===== src/rtl/accum_delta_decoder_pkg.sv =====
// rtl/accum_delta_decoder_pkg.sv - shared defaults, FSM encoding and FIFO entry layout
package accum_delta_decoder_pkg;

    localparam int WIDTH_D = 8;
    localparam int RUN_W_D = 4;
    localparam int DEPTH_D = 2;

    // Entry layout: zero-run count in the low bits, delta directly above it.
    localparam int ZRUN_LSB = 0;

    typedef enum logic {
        ST_ACTIVE     = 1'b0,
        ST_FLUSH_PEND = 1'b1
    } state_t;

endpackage


===== src/rtl/delta_fifo.sv =====
// rtl/delta_fifo.sv - small synchronous FIFO with full/empty flags
module delta_fifo #(
    parameter int W       = 12,
    parameter int DEPTH_P = 2
) (
    input  logic         clk_i,
    input  logic         rst_i,
    input  logic         push_i,
    input  logic [W-1:0] push_data_i,
    input  logic         pop_i,
    output logic [W-1:0] data_o,
    output logic         full_o,
    output logic         empty_o
);

    localparam int AW = (DEPTH_P > 1) ? $clog2(DEPTH_P) : 1;

    logic [W-1:0]  mem [DEPTH_P];
    logic [AW-1:0] wr_ptr;
    logic [AW-1:0] rd_ptr;
    logic [AW:0]   count;
    logic          do_push;
    logic          do_pop;

    assign full_o  = (count == (AW+1)'(DEPTH_P));
    assign empty_o = (count == '0);
    assign do_push = push_i && !full_o;
    assign do_pop  = pop_i && !empty_o;
    assign data_o  = mem[rd_ptr];

    always_ff @(posedge clk_i or posedge rst_i) begin
        if (rst_i) begin
            wr_ptr <= '0;
            rd_ptr <= '0;
            count  <= '0;
        end else begin
            if (do_push) wr_ptr <= wr_ptr + 1'b1;
            if (do_pop)  rd_ptr <= rd_ptr + 1'b1;
            case ({do_push, do_pop})
                2'b10:   count <= count + 1'b1;
                2'b01:   count <= count - 1'b1;
                default: count <= count;
            endcase
        end
    end

    // Storage needs no reset: contents are only visible through a nonzero count.
    always_ff @(posedge clk_i) begin
        if (do_push) mem[wr_ptr] <= push_data_i;
    end

endmodule


===== src/rtl/accum_delta_decoder.sv =====
// rtl/accum_delta_decoder.sv - recovers non-zero increments and zero runs from a running-sum stream
module accum_delta_decoder
    import accum_delta_decoder_pkg::*;
#(
    parameter int WIDTH_P = WIDTH_D,
    parameter int RUN_W_P = RUN_W_D,
    parameter int DEPTH_P = DEPTH_D
) (
    input  logic               clk_i,
    input  logic               rst_i,
    input  logic               sum_valid_i,
    output logic               sum_ready_o,
    input  logic [WIDTH_P-1:0] sum_i,
    input  logic               flush_i,
    input  logic               resync_i,
    output logic               delta_valid_o,
    input  logic               delta_ready_i,
    output logic [WIDTH_P-1:0] delta_o,
    output logic [RUN_W_P-1:0] zrun_o
);

    localparam int EW = WIDTH_P + RUN_W_P;
    localparam logic [RUN_W_P-1:0] MAX_RUN = '1;

    state_t             state, state_n;
    logic [WIDTH_P-1:0] baseline, baseline_n;
    logic [WIDTH_P-1:0] d;
    logic [RUN_W_P-1:0] run, run_n;
    logic               rflag, rflag_n, resync_eff;
    logic               accept;
    logic               push;
    logic [EW-1:0]      push_data;
    logic [EW-1:0]      pop_data;
    logic               fifo_full;
    logic               fifo_empty;

    assign sum_ready_o = !fifo_full && (state == ST_ACTIVE);
    assign accept      = sum_valid_i && sum_ready_o;
    assign d           = sum_i - baseline;
    assign resync_eff  = rflag || resync_i;

    always_ff @(posedge clk_i or posedge rst_i) begin
        if (rst_i) begin
            state    <= ST_ACTIVE;
            baseline <= '0;
            run      <= '0;
            rflag    <= 1'b0;
        end else begin
            state    <= state_n;
            baseline <= baseline_n;
            run      <= run_n;
            rflag    <= rflag_n;
        end
    end

    always_comb begin
        state_n    = state;
        baseline_n = baseline;
        run_n      = run;
        rflag_n    = resync_eff;
        push       = 1'b0;
        push_data  = '0;
        if (state == ST_FLUSH_PEND) begin
            if (!fifo_full) begin
                if (run != '0) begin
                    push      = 1'b1;
                    push_data = {{WIDTH_P{1'b0}}, run - 1'b1};
                    run_n     = '0;
                end
                state_n = ST_ACTIVE;
            end
        end else begin
            if (accept) begin
                baseline_n = sum_i;
                if (resync_eff) begin
                    rflag_n = 1'b0;
                end else if (d != '0) begin
                    push      = 1'b1;
                    push_data = {d, run};
                    run_n     = '0;
                end else if (run == MAX_RUN) begin
                    push      = 1'b1;
                    push_data = {{WIDTH_P{1'b0}}, MAX_RUN};
                    run_n     = '0;
                end else begin
                    run_n = run + 1'b1;
                end
            end
            // A flush that cannot go out this cycle is parked until the FIFO has room.
            if (flush_i) begin
                if (accept) begin
                    state_n = ST_FLUSH_PEND;
                end else if (run != '0) begin
                    if (!fifo_full) begin
                        push      = 1'b1;
                        push_data = {{WIDTH_P{1'b0}}, run - 1'b1};
                        run_n     = '0;
                    end else begin
                        state_n = ST_FLUSH_PEND;
                    end
                end
            end
        end
    end

    delta_fifo #(
        .W       (EW),
        .DEPTH_P (DEPTH_P)
    ) u_fifo (
        .clk_i       (clk_i),
        .rst_i       (rst_i),
        .push_i      (push),
        .push_data_i (push_data),
        .pop_i       (delta_ready_i),
        .data_o      (pop_data),
        .full_o      (fifo_full),
        .empty_o     (fifo_empty)
    );

    assign delta_valid_o = !fifo_empty;
    assign zrun_o        = pop_data[ZRUN_LSB +: RUN_W_P];
    assign delta_o       = pop_data[ZRUN_LSB + RUN_W_P +: WIDTH_P];

endmodule


===== config.mk =====
export PLATFORM = asap7
export DESIGN_NAME = accum_delta_decoder
export DESIGN_NICKNAME = d
export VERILOG_FILES = /design/src/rtl/accum_delta_decoder_pkg.sv /design/src/rtl/delta_fifo.sv /design/src/rtl/accum_delta_decoder.sv
export SDC_FILE = /design/constraint.sdc
export NUM_CORES = 1
export LEC_CHECK = 0
export ABC_CLOCK_PERIOD_IN_PS = 631
export BUFFER_PORTS_ARGS = -buffer_cell BUFx2_ASAP7_75t_R
export CAP_MARGIN = 10
export CELL_PAD_IN_SITES_DETAIL_PLACEMENT = 0
export CELL_PAD_IN_SITES_GLOBAL_PLACEMENT = 1
export CORE_MARGIN = 2
export CORE_UTILIZATION = 50
export CORNER = TC
export CTS_BUF_LIST = BUFx8_ASAP7_75t_R BUFx16f_ASAP7_75t_R
export DETAILED_ROUTE_END_ITERATION = 8
export PLACE_DENSITY_LB_ADDON = 0.1
export SLEW_MARGIN = 20
export SYNTH_ARGS = -nofsm -noshare
export SYNTH_HDL_FRONTEND = slang
export SYNTH_SLANG_ARGS = --single-unit
export TNS_END_PERCENT = 10

===== constraint.sdc =====
# times in ps, capacitances in fF
create_clock -name clk_i -period 631 [get_ports clk_i]
set_input_delay 126.2 -clock clk_i [delete_from_list [all_inputs] [get_ports clk_i]]
set_output_delay 126.2 -clock clk_i [all_outputs]
set_load 2 [all_outputs]

# Word-level counts from Yosys, hierarchy flattened

Memory sizes are Yosys's and may differ from the RTL's.
Cells that the tools add are included.

Bits in registers: 18
Bits in writable memories: 24
Bits of input ports: 14
Output and inout bits: 14
Logic and storage cells: 78
Memories: 1

Add/sub/neg operators: 7
Equal/unequal tests: 6
Multiplexer cells: 43
Bitwise operators: 1
Reduce and logical (&&, ||, !) cells: 13

Memories:

| memory     | depth | bits a word | rd ports | clocked after Yosys merged registers in | wr ports | line             | source |
|---|---|---|---|---|---|---|---|
| u_fifo.mem | 2     | 12          | 1        | 0                                       | 1        | delta_fifo.sv:18 | `logic [W-1:0] mem [DEPTH_P];` |

Operator list:

| cell                                                               | count |
|---|---|
| 12-bit two-way mux                                                 | 8 |
| 4-bit two-way mux                                                  | 14 |
| 1-bit two-way mux                                                  | 20 |
| 8-bit nonzero test                                                 | 1 |
| 8-bit subtractor                                                   | 1 |
| 4-bit by 1-bit adder with 4-bit output, second input constant      | 1 |
| 2-bit == test, second input constant                               | 2 |
| 4-bit == test, second input constant                               | 1 |
| 1-bit logical AND                                                  | 4 |
| 2-bit case mux with 2 select lines                                 | 1 |
| 2-bit AND reduction                                                | 2 |
| 4-bit nonzero test                                                 | 1 |
| 4-bit by 1-bit subtractor with 4-bit output, second input constant | 1 |
| 1-bit adder, second input constant                                 | 2 |
| 2-bit by 1-bit adder with 2-bit output, second input constant      | 1 |
| 2-bit by 1-bit == test with 1-bit output, second input constant    | 1 |
| 1-bit zero test                                                    | 2 |
| 2-bit zero test                                                    | 1 |
| 2-bit by 1-bit != test with 1-bit output, second input constant    | 1 |
| 2-bit != test, second input constant                               | 1 |
| 2-bit nonzero test                                                 | 1 |
| 2-bit by 1-bit subtractor with 2-bit output, second input constant | 1 |
| 1-bit logical OR                                                   | 1 |
| 1-bit inverter                                                     | 1 |

# Depth between registers and ports, before layout

Gate-level depths: netlist (run 1).

Word-level depth: 13
Mapped depth: 10
Depth with buffers taken out: 9

# Hierarchy

Synthesis (run 1) repeated with hierarchy kept, for this count alone.

Cell total of the unflattened synthesis: 298
Area, all modules: 39.060 um^2

Modules (own cells, without submodules):

| module              | times used | cells an instance | area each (um^2) | seq. area each (um^2) |
|---|---|---|---|---|
| accum_delta_decoder | 1          | 155               | 20.048           | 5.307 |
| delta_fifo          | 1          | 143               | 19.012           | 8.515 |

# Worst setup path after synthesis (run 1)

No wires, ideal clock.

Kind: input to register
From: input port sum_i[1]
To: memory u_fifo.mem[1][1]
Library setup time: 19.8 ps
Arrival: 427.3 ps
Data required time: 611.2 ps
Setup slack: 184.0 ps
Stages on the path: 10
Path buffers: 1
Cell sequence: INVx1 FAx1 AO21x1 AO221x1 NAND2x1 XNOR2x2 OR4x2 NAND2x2 BUFx6f OA31x2

Cells in the longest elaborated chain, start to end: 13
Elaborated cells between the ends (all ways): 21
Those cells by class: add/sub (1); mux (18); reduce/logical (2)

Ends and longest elaborated chain:

| what                                    | line                      | source |
|---|---|---|
| start: declaration                      | accum_delta_decoder.sv:13 | `input logic [WIDTH_P-1:0] sum_i,` |
| 8-bit subtractor (*)                    | accum_delta_decoder.sv:39 | `assign d = sum_i - baseline;` |
| 8-bit nonzero test (*)                  | accum_delta_decoder.sv:77 | `end else if (d != '0) begin` |
| 1-bit two-way mux                       | accum_delta_decoder.sv:77 |  |
| 1-bit two-way mux                       | accum_delta_decoder.sv:75 | `if (resync_eff) begin` |
| 1-bit two-way mux                       | accum_delta_decoder.sv:73 | `if (accept) begin` |
| 1-bit two-way mux                       | accum_delta_decoder.sv:94 | `if (!fifo_full) begin` |
| 1-bit two-way mux                       | accum_delta_decoder.sv:93 | `end else if (run != '0) begin` |
| 1-bit two-way mux                       | accum_delta_decoder.sv:91 | `if (accept) begin` |
| 1-bit two-way mux                       | accum_delta_decoder.sv:90 | `if (flush_i) begin` |
| 1-bit two-way mux                       | accum_delta_decoder.sv:63 | `if (state == ST_FLUSH_PEND) begin` |
| 1-bit logical AND                       | delta_fifo.sv:27          | `assign do_push = push_i && !full_o;` |
| 1-bit two-way mux                       | delta_fifo.sv:49          | `if (do_push) mem[wr_ptr] <= push_data_i;` |
| 1-bit two-way mux (not written as such) | delta_fifo.sv:49          |  |
| end: declaration                        | delta_fifo.sv:18          |  |

Every way passes the cells marked *; elsewhere a longest branch is shown, timed or not.

# Final worst setup path (run 1)

Same ends and word-level chain as after synthesis.

==> flow_summary.toml, run 1 <==
[detailed_routing]
num_vias = 2905
drt-initial-drc-count = 49
dr.pass1.iters = 3
routed_wl_um = 756
drc = 0
via_per_inst = 6.868
ant_nets = 0
wl_per_cell_um = 1.787

[place]
dpl_cell_area_um2 = 46.10
place.port_buffers = 27
dp_hpwl_um = 588.5
place.gp.congestion = 0.5406

[die]
die_w_um = 13.32
fp.dieH_um = 13.32
row_count = 33
start_util_pct = 52.84
fp.dieArea_um2 = 177.5
io_pins = 28
core_um2 = 82.27

[critical_path]
path_class = "in -> reg"
required_ps = 668
endpoint_kind = "flop"
rr_startpoint = "baseline[1]"
critPathSlowestCell = "OR4x2"
critPathBufInv = 2
worst_setup_path_start_kind = "primary input"
worst-path-max-fanout = 22
max_stage_delay_ps = 80
cp_data_arrival_time_ps = 513
critical-path-top-delay-family = "simple AND/OR/NAND/NOR gates"
crit_start = "sum_i[1]"
crit_path_cell_trace = "BUFx2, INVx1, FAx1, AO21x1, AO221x1, NAND2x1, XNOR2x2, OR4x2, NAND2x2, OA31x2"

[logic_synthesis]
synth-seq-cells = 42
yosysTopAreaCell = "DFFHQNx1"
synth_cell_type_count = 44
syn_area_per_cell_um2 = 0.1334
netlist_area_um2 = 43.48
yosysSeqAreaShare_pct = 31.79
synth.top_cells.by_count = "32 x OA21x2, 30 x INVx1, 26 x NAND2x1"
synth_area_leaders = "DFFHQNx1 16%, DFFASRHQNx1 16%, OA21x2 7.5%"
synth_top_area_share_pct = 16.10
async_reset_ff_share_pct = 42.86
ys_warn_count = 1
synth.most_common_cell = "OA21x2"
syn_inst = 326
ys.flop_type = "DFFHQNx1"

[power_and_ir_drop]
p_leak_nw = 34.99
vdd_ir_drop_max_v = 0.002693
power_density_nw_per_um2 = 10640

[finish]
drive_above_1_share_pct = 36.69
syn_to_final_growth_pct = 8.785
multi_input_area_um2 = 26.29
design_area_um2 = 47.30
ff_latch_area_um2 = 13.82
num-fill-cells = 470
diodes = 0
fin_nets = 371

[sta]
layout_min_cycle_time_ps = 475.6
finClkSkew_ps = 3.223
rsz0062_at_grt = "false"
finalSetupViolCount = 0
fin_tns_setup_ps = 0
final_max_slew_viol_count = 0
period_share_pct = 75.38
max_freq_mhz = 2103
max_slew.worst_pin.slew_ps = 210.7
hold_viol = 0
relSlewSlack_pct = 34.17

[global_route]
grt_first_pass_wirelength_mm = 1.241
grt_max_degree = 26
grt_pass1_vias = 2635
overflow = 0
globalRouteTotalUtil_pct = 5.169

[clock_tree]
clkTransAtPathRegs_ps = 17
postCtsSetupBuffers = 0
htree_num_levels = 2
root_buffer = "BUFx8"
ctsResizeCount = 0
cts_max_path_buffers = 2
cts_tree = "done"
hold_buffers = 0
clock_latency_ps = 49
cts_made_buffers = 5
clock-sinks = 42

[worst_hold_path]
min_path_type = "reg -> reg"
worstHoldStart = "u_fifo.mem[1][4]"

[outcome]
status = "complete, no violations"

[run]
cap_violations = 0
[final cells by class]
type | instances | area share (%)
clock buffers | 6 | 2.219
clock inverters | 2 | 0.3083
inverters | 30 | 2.774
multi-input cells | 232 | 55.58
flip-flops and latches | 42 | 29.22
well taps | 66 | 4.069
tie cells | 18 | 1.665
repair buffers | 27 | 4.162
[through the flow]
step,hold WS [ps],std cells,worst slack [ps],util (%),total power [W]
6_report,52.83,423,155.4,57.49,0.0005033
3_3_place_gp,54.00,415,101.2,56.03,0.0004449
3_5_place_dp,53.34,415,98.34,56.03,0.0004470
4_1_cts,53.43,423,155.2,57.49,0.0005077
2_1_floorplan,51.52,343,184.0,-,0.0004153
5_1_grt,55.09,423,144.6,57.49,0.0005253
[per-layer routing]
metal  global-route usage [%]  part of all wire [%]  up-vias  routed length [um]
M6                          0                     0        0                   0
M2                      12.57                    45     1617                 341
M5                      1.248                   2.2        0                  17
M1                          -                     -     1171                   -
M3                      9.467                    45      103                 339
M7                          0                     0        -                   0
M4                      1.950                   7.7       14                  58
[sequential cells by signal, summed over array words and instances (netlist names)]
name	flops
baseline	8
rflag	1
run	4
state	1
u_fifo.count	2
u_fifo.mem	24
u_fifo.rd_ptr	1
u_fifo.wr_ptr	1
[kinds of logic (layout without fill, tap and decap cells)]
logic type / after synthesis / after routing / share of synthesized area [%]
DFF: 42 / 42 / 31.79
and+or+nand+nor: 99 / 99 / 21.26
adders and majority gates: 4 / 4 / 1.375
buffers and inverters: 51 / 65 / 7.646
xor gates and xnor gates: 20 / 20 / 7.478
AOI/OAI and AO/OA: 109 / 109 / 30.35
other: 1 / 18 / 0.1006
[worst paths after layout]
check	end	slack [ps]	depth (start not counted)
setup / recovery	u_fifo.mem[1][1]	155	10
hold / removal	u_fifo.mem[1][4]	53	1
setup reg to reg	u_fifo.mem[1][1]	159	9
hold reg to reg	u_fifo.mem[1][4]	53	1
max in group asynchronous	u_fifo.wr_ptr	489	2
min in group asynchronous	baseline[7]	113	2
[where the power goes]
| part | internal, W | total (W) | leakage, nW | switching [W] |
|---|---|---|---|---|
| clock | 0.0000336 | 0.0000619 | 1.59 | 0.0000283 |
| combinational | 0.000140 | 0.000259 | 24.8 | 0.000119 |
| sequential | 0.000137 | 0.000182 | 8.60 | 0.0000452 |
| total | 0.000310 | 0.000503 | 35.0 | 0.000193 |
[cell usage in the layout (no fill, tap or decap), drive strengths merged, types with 3 or more instances in the layout]
cell type  netlist  layout
OA211            5       5
MAJ              3       3
OA31             5       5
AND3            22      22
OR2              6       6
NOR2             6       6
NAND2           28      28
AND4             5       5
AOI21           16      16
XOR2            11      11
AOI211           3       3
AO21            21      21
DFFASRHQN       18      18
INV             30      32
OR3             10      10
OA22             6       6
XNOR2            9       9
OAI21            6       6
OA21            32      32
BUF             21      33
AO211            3       3
OR4              4       4
AND2            13      13
TIEHI            1      18
DFFHQN          24      24
AO32             3       3
Note: power is estimated with default switching activity, not from simulation.
==> inputs of run 2 (changes only) <==
ABC_AREA = 1   (was unset)
ABC_CLOCK_PERIOD_IN_PS = 410   (was 631)
CORE_UTILIZATION = 43   (was 50)
clock period = 410 ps   (was 631 ps; I/O delays follow)
==> run 2 against run 1 <==
- combinational power is 88% higher
- critical path depth is 4 higher
- clock power is 40% higher
- clock-buffer cell count is 1 lower
- register-to-register slack worse by 140 ps
- routed wire length is 14% lower
- design area is 0.22% lower
- largest power group unchanged
==> flow_summary.toml, run 2 <==
[die]
io_pins = 28
die_w_um = 13.64
row_count = 35
start_util_pct = 44.23
core_um2 = 90.32
fp.dieArea_um2 = 186.0
fp.dieH_um = 13.64

[clock_tree]
root_buffer = "BUFx8"
clock_latency_ps = 49
ctsResizeCount = 0
clkTransAtPathRegs_ps = 16
hold_buffers = 0
cts_made_buffers = 5
postCtsSetupBuffers = 0
htree_num_levels = 2
cts_tree = "done"
cts_max_path_buffers = 2
clock-sinks = 42

[sta]
hold_viol = 0
timing.final.ws_setup_ps = 17.69
period_share_pct = 95.69
max_slew.worst_pin.slew_ps = 165.5
max_freq_mhz = 2549
finClkSkew_ps = 2.777
relSlewSlack_pct = 48.30
finalSetupViolCount = 0
layout_min_cycle_time_ps = 392.3
rsz0062_at_grt = "false"
final_max_slew_viol_count = 0

[run]
cap_violations = 0

[critical_path]
cp_data_arrival_time_ps = 424
path_class = "reg -> reg"
endpoint_kind = "flop"
worst_path_most_repeated_cell = "NAND2x1"
worst-path-max-fanout = 12
required_ps = 441
crit_path_cell_trace = "XOR2x1, NAND2x1, AOI21x1, XNOR2x1, NAND2x1, NOR2x1, NAND2x1, OAI21x1, AOI21x1, OAI21x1, BUFx6f, NOR2x1, OAI21x1, NAND2x1"
critPathSlowestCell = "DFFASRHQNx1"
max_stage_delay_ps = 83
worst_setup_path_start_kind = "flop"

[logic_synthesis]
synth-seq-cells = 42
synth_area_leaders = "DFFHQNx1 18%, DFFASRHQNx1 17%, OAI21x1 11%"
yosysSeqAreaShare_pct = 34.60
ys.flop_type = "DFFHQNx1"
syn_area_per_cell_um2 = 0.1264
async_reset_ff_share_pct = 42.86
synth_cell_type_count = 32
yosysTopAreaCell = "DFFHQNx1"
synth_top_area_share_pct = 17.52
ys_warn_count = 1
syn_inst = 316
netlist_area_um2 = 39.95
synth.top_cells.by_count = "42 x INVx1, 39 x NOR2x1, 39 x OAI21x1"
synth.most_common_cell = "INVx1"

[place]
place.gp.congestion = 0.5249
dp_worst_setup_slack_ps = -11.93
place.port_buffers = 27
dp_hpwl_um = 534.2
dpl_cell_area_um2 = 46.13

[finish]
largest-register = "u_fifo.mem"
diodes = 0
most-common-layout-cells = "42 x INVx1, 39 x NOR2x1, 39 x OAI21x1"
fin_nets = 396
design_area_um2 = 47.20
top_regs = "u_fifo.mem: 24 flops, baseline: 8 flops, run: 4 flops"
largest_reg_flops = 24
drive_above_1_share_pct = 29.06
final_common_cell = "INVx1"
syn_to_final_growth_pct = 18.14

[detailed_routing]
ant_nets = 0
num_vias = 2584
via_per_inst = 5.717
routed_wl_um = 651
wl_per_cell_um = 1.440
dr.pass1.iters = 3
drt-initial-drc-count = 36
drc = 0

[outcome]
status = "complete, no violations"

[worst_hold_path]
min_path_type = "reg -> reg"

[global_route]
overflow = 0
grt_first_pass_wirelength_mm = 1.133
grt_pass1_vias = 2484
globalRouteTotalUtil_pct = 4.642
grt_max_degree = 26

[power_and_ir_drop]
p_leak_nw = 38.87
power_density_nw_per_um2 = 17640
vdd_ir_drop_max_v = 0.003995
[run 2: through the flow]
step	power, W	instances	hold WS, ps	utilization, %	setup TNS [ps]
global placement	0.0007547	444	51.34	51.07	-69.96
CTS	0.0008420	452	51.76	52.25	0
detailed placement	0.0007565	444	51.69	51.07	-133.3
global route	0.0008739	452	52.63	52.25	0
finish	0.0008327	452	51.26	52.25	0
floorplan	0.0006598	333	50.13	-	-354.5
[run 2: kinds of logic (layout without fill, tap and decap cells)]
logic type	Yosys count	after routing	share of synthesized area [%]
xor+xnor	15	15	6.095
simple gates	100	100	23.43
other cells	1	18	0.1095
buf+inv	58	107	8.066
flops	42	42	34.60
compound gates	98	98	26.86
fa+ha+maj	2	2	0.8394
[run 2: area by class of cell]
type	instances	area (um2)
Fill cell	518	43.13
Multi-Input combinational cell	215	22.86
Sequential cell	42	13.82
Timing Repair Buffer	54	4.564
Inverter	45	2.056
Tap cell	70	2.041
Clock buffer	5	0.8748
Tie cell	18	0.7873
Clock inverter	3	0.1895
[run 2: power by group]
part           leakage, nW  switching, W  internal [W]
sequential            8.30     0.0000509      0.000207
combinational         29.2      0.000273      0.000215
clock                 1.37     0.0000425     0.0000440
[run 2: layer usage]
layer	wire, um	GRT usage [%]
M7	0	0
M6	0	0
M5	19	1.353
M4	41	1.710
M3	298	8.565
M2	291	11.04
[run 2: critical path: cells and delay by family, from the launching register on]
kind	cells	cell delay, ps
flops	1	83
buf+inv	1	33
simple gates	6	102
compound gates	5	86
xor+xnor	2	64
[run 2: path summary, 6_finish.rpt]
path / depth (start not counted) / start / endpoint / slack [ps]
worst max-delay path: 14 / baseline[2] / u_fifo.count[1] / 18
worst max register to register: 14 / baseline[2] / u_fifo.count[1] / 18
worst min register to register: 1 / u_fifo.mem[0][10] / u_fifo.mem[0][10] / 51
min in group asynchronous: 2 / rst_i / state / 72
worst min-delay path: 1 / u_fifo.mem[0][10] / u_fifo.mem[0][10] / 51
max in group asynchronous: 2 / rst_i / baseline[1] / 309
==> inputs of run 3 (changes only) <==
ABC_CLOCK_PERIOD_IN_PS = 480   (was 410)
CORE_UTILIZATION = 50   (was 43)
CTS_BUF_LIST = BUFx8_ASAP7_75t_R   (was BUFx8_ASAP7_75t_R BUFx16f_ASAP7_75t_R)
RECOVER_POWER = 100   (was unset)
clock period = 480 ps   (was 410 ps; I/O delays follow)
==> run 3 against run 2 <==
- design area fell by 4.8%
- clock skew fell by 0.78 ps
- critical path depth fell by 3
- die area fell by 10%
- total power fell by 19%
- sequential power fell by 8.9%
- cell count fell by 6.2%
- register-to-register slack improved by 27 ps
- sequential cell count did not move
- core utilization rose by 6.5 points
==> flow_summary.toml, run 3 (synthesized netlist as in run 2, its figures left out) <==
[place]
place.gp.congestion = 0.5370
dp_hpwl_um = 521.1
dp_worst_setup_slack_ps = 16.75
dpl_cell_area_um2 = 43.87
place.port_buffers = 27

[die]
fp.dieArea_um2 = 167.4
core_um2 = 76.52
start_util_pct = 52.21
io_pins = 28
die_w_um = 12.94
fp.dieH_um = 12.94
row_count = 32

[critical_path]
worst-path-max-fanout = 19
worst_setup_path_start_kind = "flop"
endpoint_kind = "flop"
crit_path_cell_trace = "INVx1, NOR2x1, AND2x4, INVx1, AND2x2, AO21x1, OAI21x1, BUFx2, NOR2x1, OAI21x1, NAND2x1"
max_stage_delay_ps = 70
required_ps = 511
cp_data_arrival_time_ps = 466
critPathSlowestCell = "DFFASRHQNx1"
path_class = "reg -> reg"

[sta]
finalSetupViolCount = 0
rsz0062_at_grt = "false"
period_share_pct = 90.76
fin_tns_setup_ps = 0
max_slew.worst_pin.slew_ps = 215.7
hold_viol = 0
finClkSkew_ps = 2.000
layout_min_cycle_time_ps = 435.7
relSlewSlack_pct = 32.61
final_max_slew_viol_count = 0
timing.final.ws_setup_ps = 44.34
max_freq_mhz = 2295

[power_and_ir_drop]
vdd_ir_drop_max_v = 0.003009
p_leak_nw = 35.82
finalPower_w = 0.0006751
power_density_nw_per_um2 = 15030

[clock_tree]
htree_num_levels = 2
ctsResizeCount = 0
clkTransAtPathRegs_ps = 17
postCtsSetupBuffers = 0
hold_buffers = 0
cts_tree = "done"
clock_latency_ps = 48
root_buffer = "BUFx8"
cts_max_path_buffers = 2
cts_made_buffers = 5
clock-sinks = 42

[detailed_routing]
wl_per_cell_um = 1.517
num_vias = 2527
drc = 0
route.layer.m2.wl_um = 288
wl_m4_um = 52
drt-initial-drc-count = 55
m3WireLength_um = 284
via_per_inst = 5.960
dr.pass1.iters = 2
ant_nets = 0
routed_wl_um = 643

[global_route]
grt_pass1_vias = 2357
m4_usage_pct = 1.928
use_m3_pct = 8.837
grt_first_pass_wirelength_mm = 1.097
grt_use_m2_pct = 12.10
overflow = 0
grt.busiest_layer = "M2"
globalRouteTotalUtil_pct = 4.930
grt_max_degree = 26

[worst_hold_path]
min_path_type = "reg -> reg"

[finish]
fin_nets = 374
utilization_pct = 58.71
design_area_um2 = 44.92
drive_above_1_share_pct = 24.17
largest_reg_flops = 24
final_common_cell = "INVx1"
largest-register = "u_fifo.mem"
multi_input_area_um2 = 22.86
most-common-layout-cells = "44 x INVx1, 39 x NOR2x1, 39 x OAI21x1"
diodes = 0
ff_latch_area_um2 = 13.82
top_regs = "u_fifo.mem: 24 flops, baseline: 8 flops, run: 4 flops"
num-fill-cells = 434
syn_to_final_growth_pct = 12.45

[run]
cap_violations = 0

[outcome]
status = "complete, no violations"
## run 3: cell count changes in the layout (fill, tap and decap cells not counted), sizes merged
| cell | delta |
|---|---|
| BUF | -22 |
## run 3: area by class of cell
class                   instances  area share, %
flip-flops and latches         42          30.77
repair buffers                 32          5.583
tie cells                      18          1.753
multi-input cells             215          50.89
inverters                      45          4.447
clock inverters                 3         0.4544
clock buffers                   5          1.947
well taps                      64          4.154
## run 3: power breakdown
part,switching [W],internal (W)
Sequential,0.0000574,0.000177
Clock,0.0000364,0.0000378
Combinational,0.000214,0.000152
Total,0.000308,0.000367
## run 3: critical path: cells and delay by family, from the launching register on
| family | cells | cell delay (ps) |
|---|---|---|
| simple gates | 5 | 155 |
| flops | 1 | 70 |
| buf+inv | 3 | 126 |
| compound gates | 3 | 62 |
## run 3: stage by stage
stage / hold slack, ps / cells
after detailed placement: 52.18 / 416
after global placement: 52.03 / 416
after floorplan: 50.13 / 333
after global routing: 53.56 / 424
final: 52.18 / 424
after CTS: 52.24 / 424
## run 3: worst paths after layout
path | startpoint | to | slack (ps) | depth (start not counted)
max in group asynchronous | rst_i | baseline[0] | 366 | 2
setup reg to reg | state | u_fifo.count[1] | 44 | 11
hold reg to reg | u_fifo.mem[0][5] | u_fifo.mem[0][5] | 52 | 1
min in group asynchronous | rst_i | state | 86 | 2
hold / removal | u_fifo.mem[0][5] | u_fifo.mem[0][5] | 52 | 1
setup / recovery | state | u_fifo.count[1] | 44 | 11
## run 3: routing by layer
metal / up-vias / part of all wire (%)
M7: - / 0
M6: 0 / 0
M5: 0 / 2.8
M4: 18 / 8.1
M3: 79 / 44
M2: 1357 / 45
M1: 1073 / -
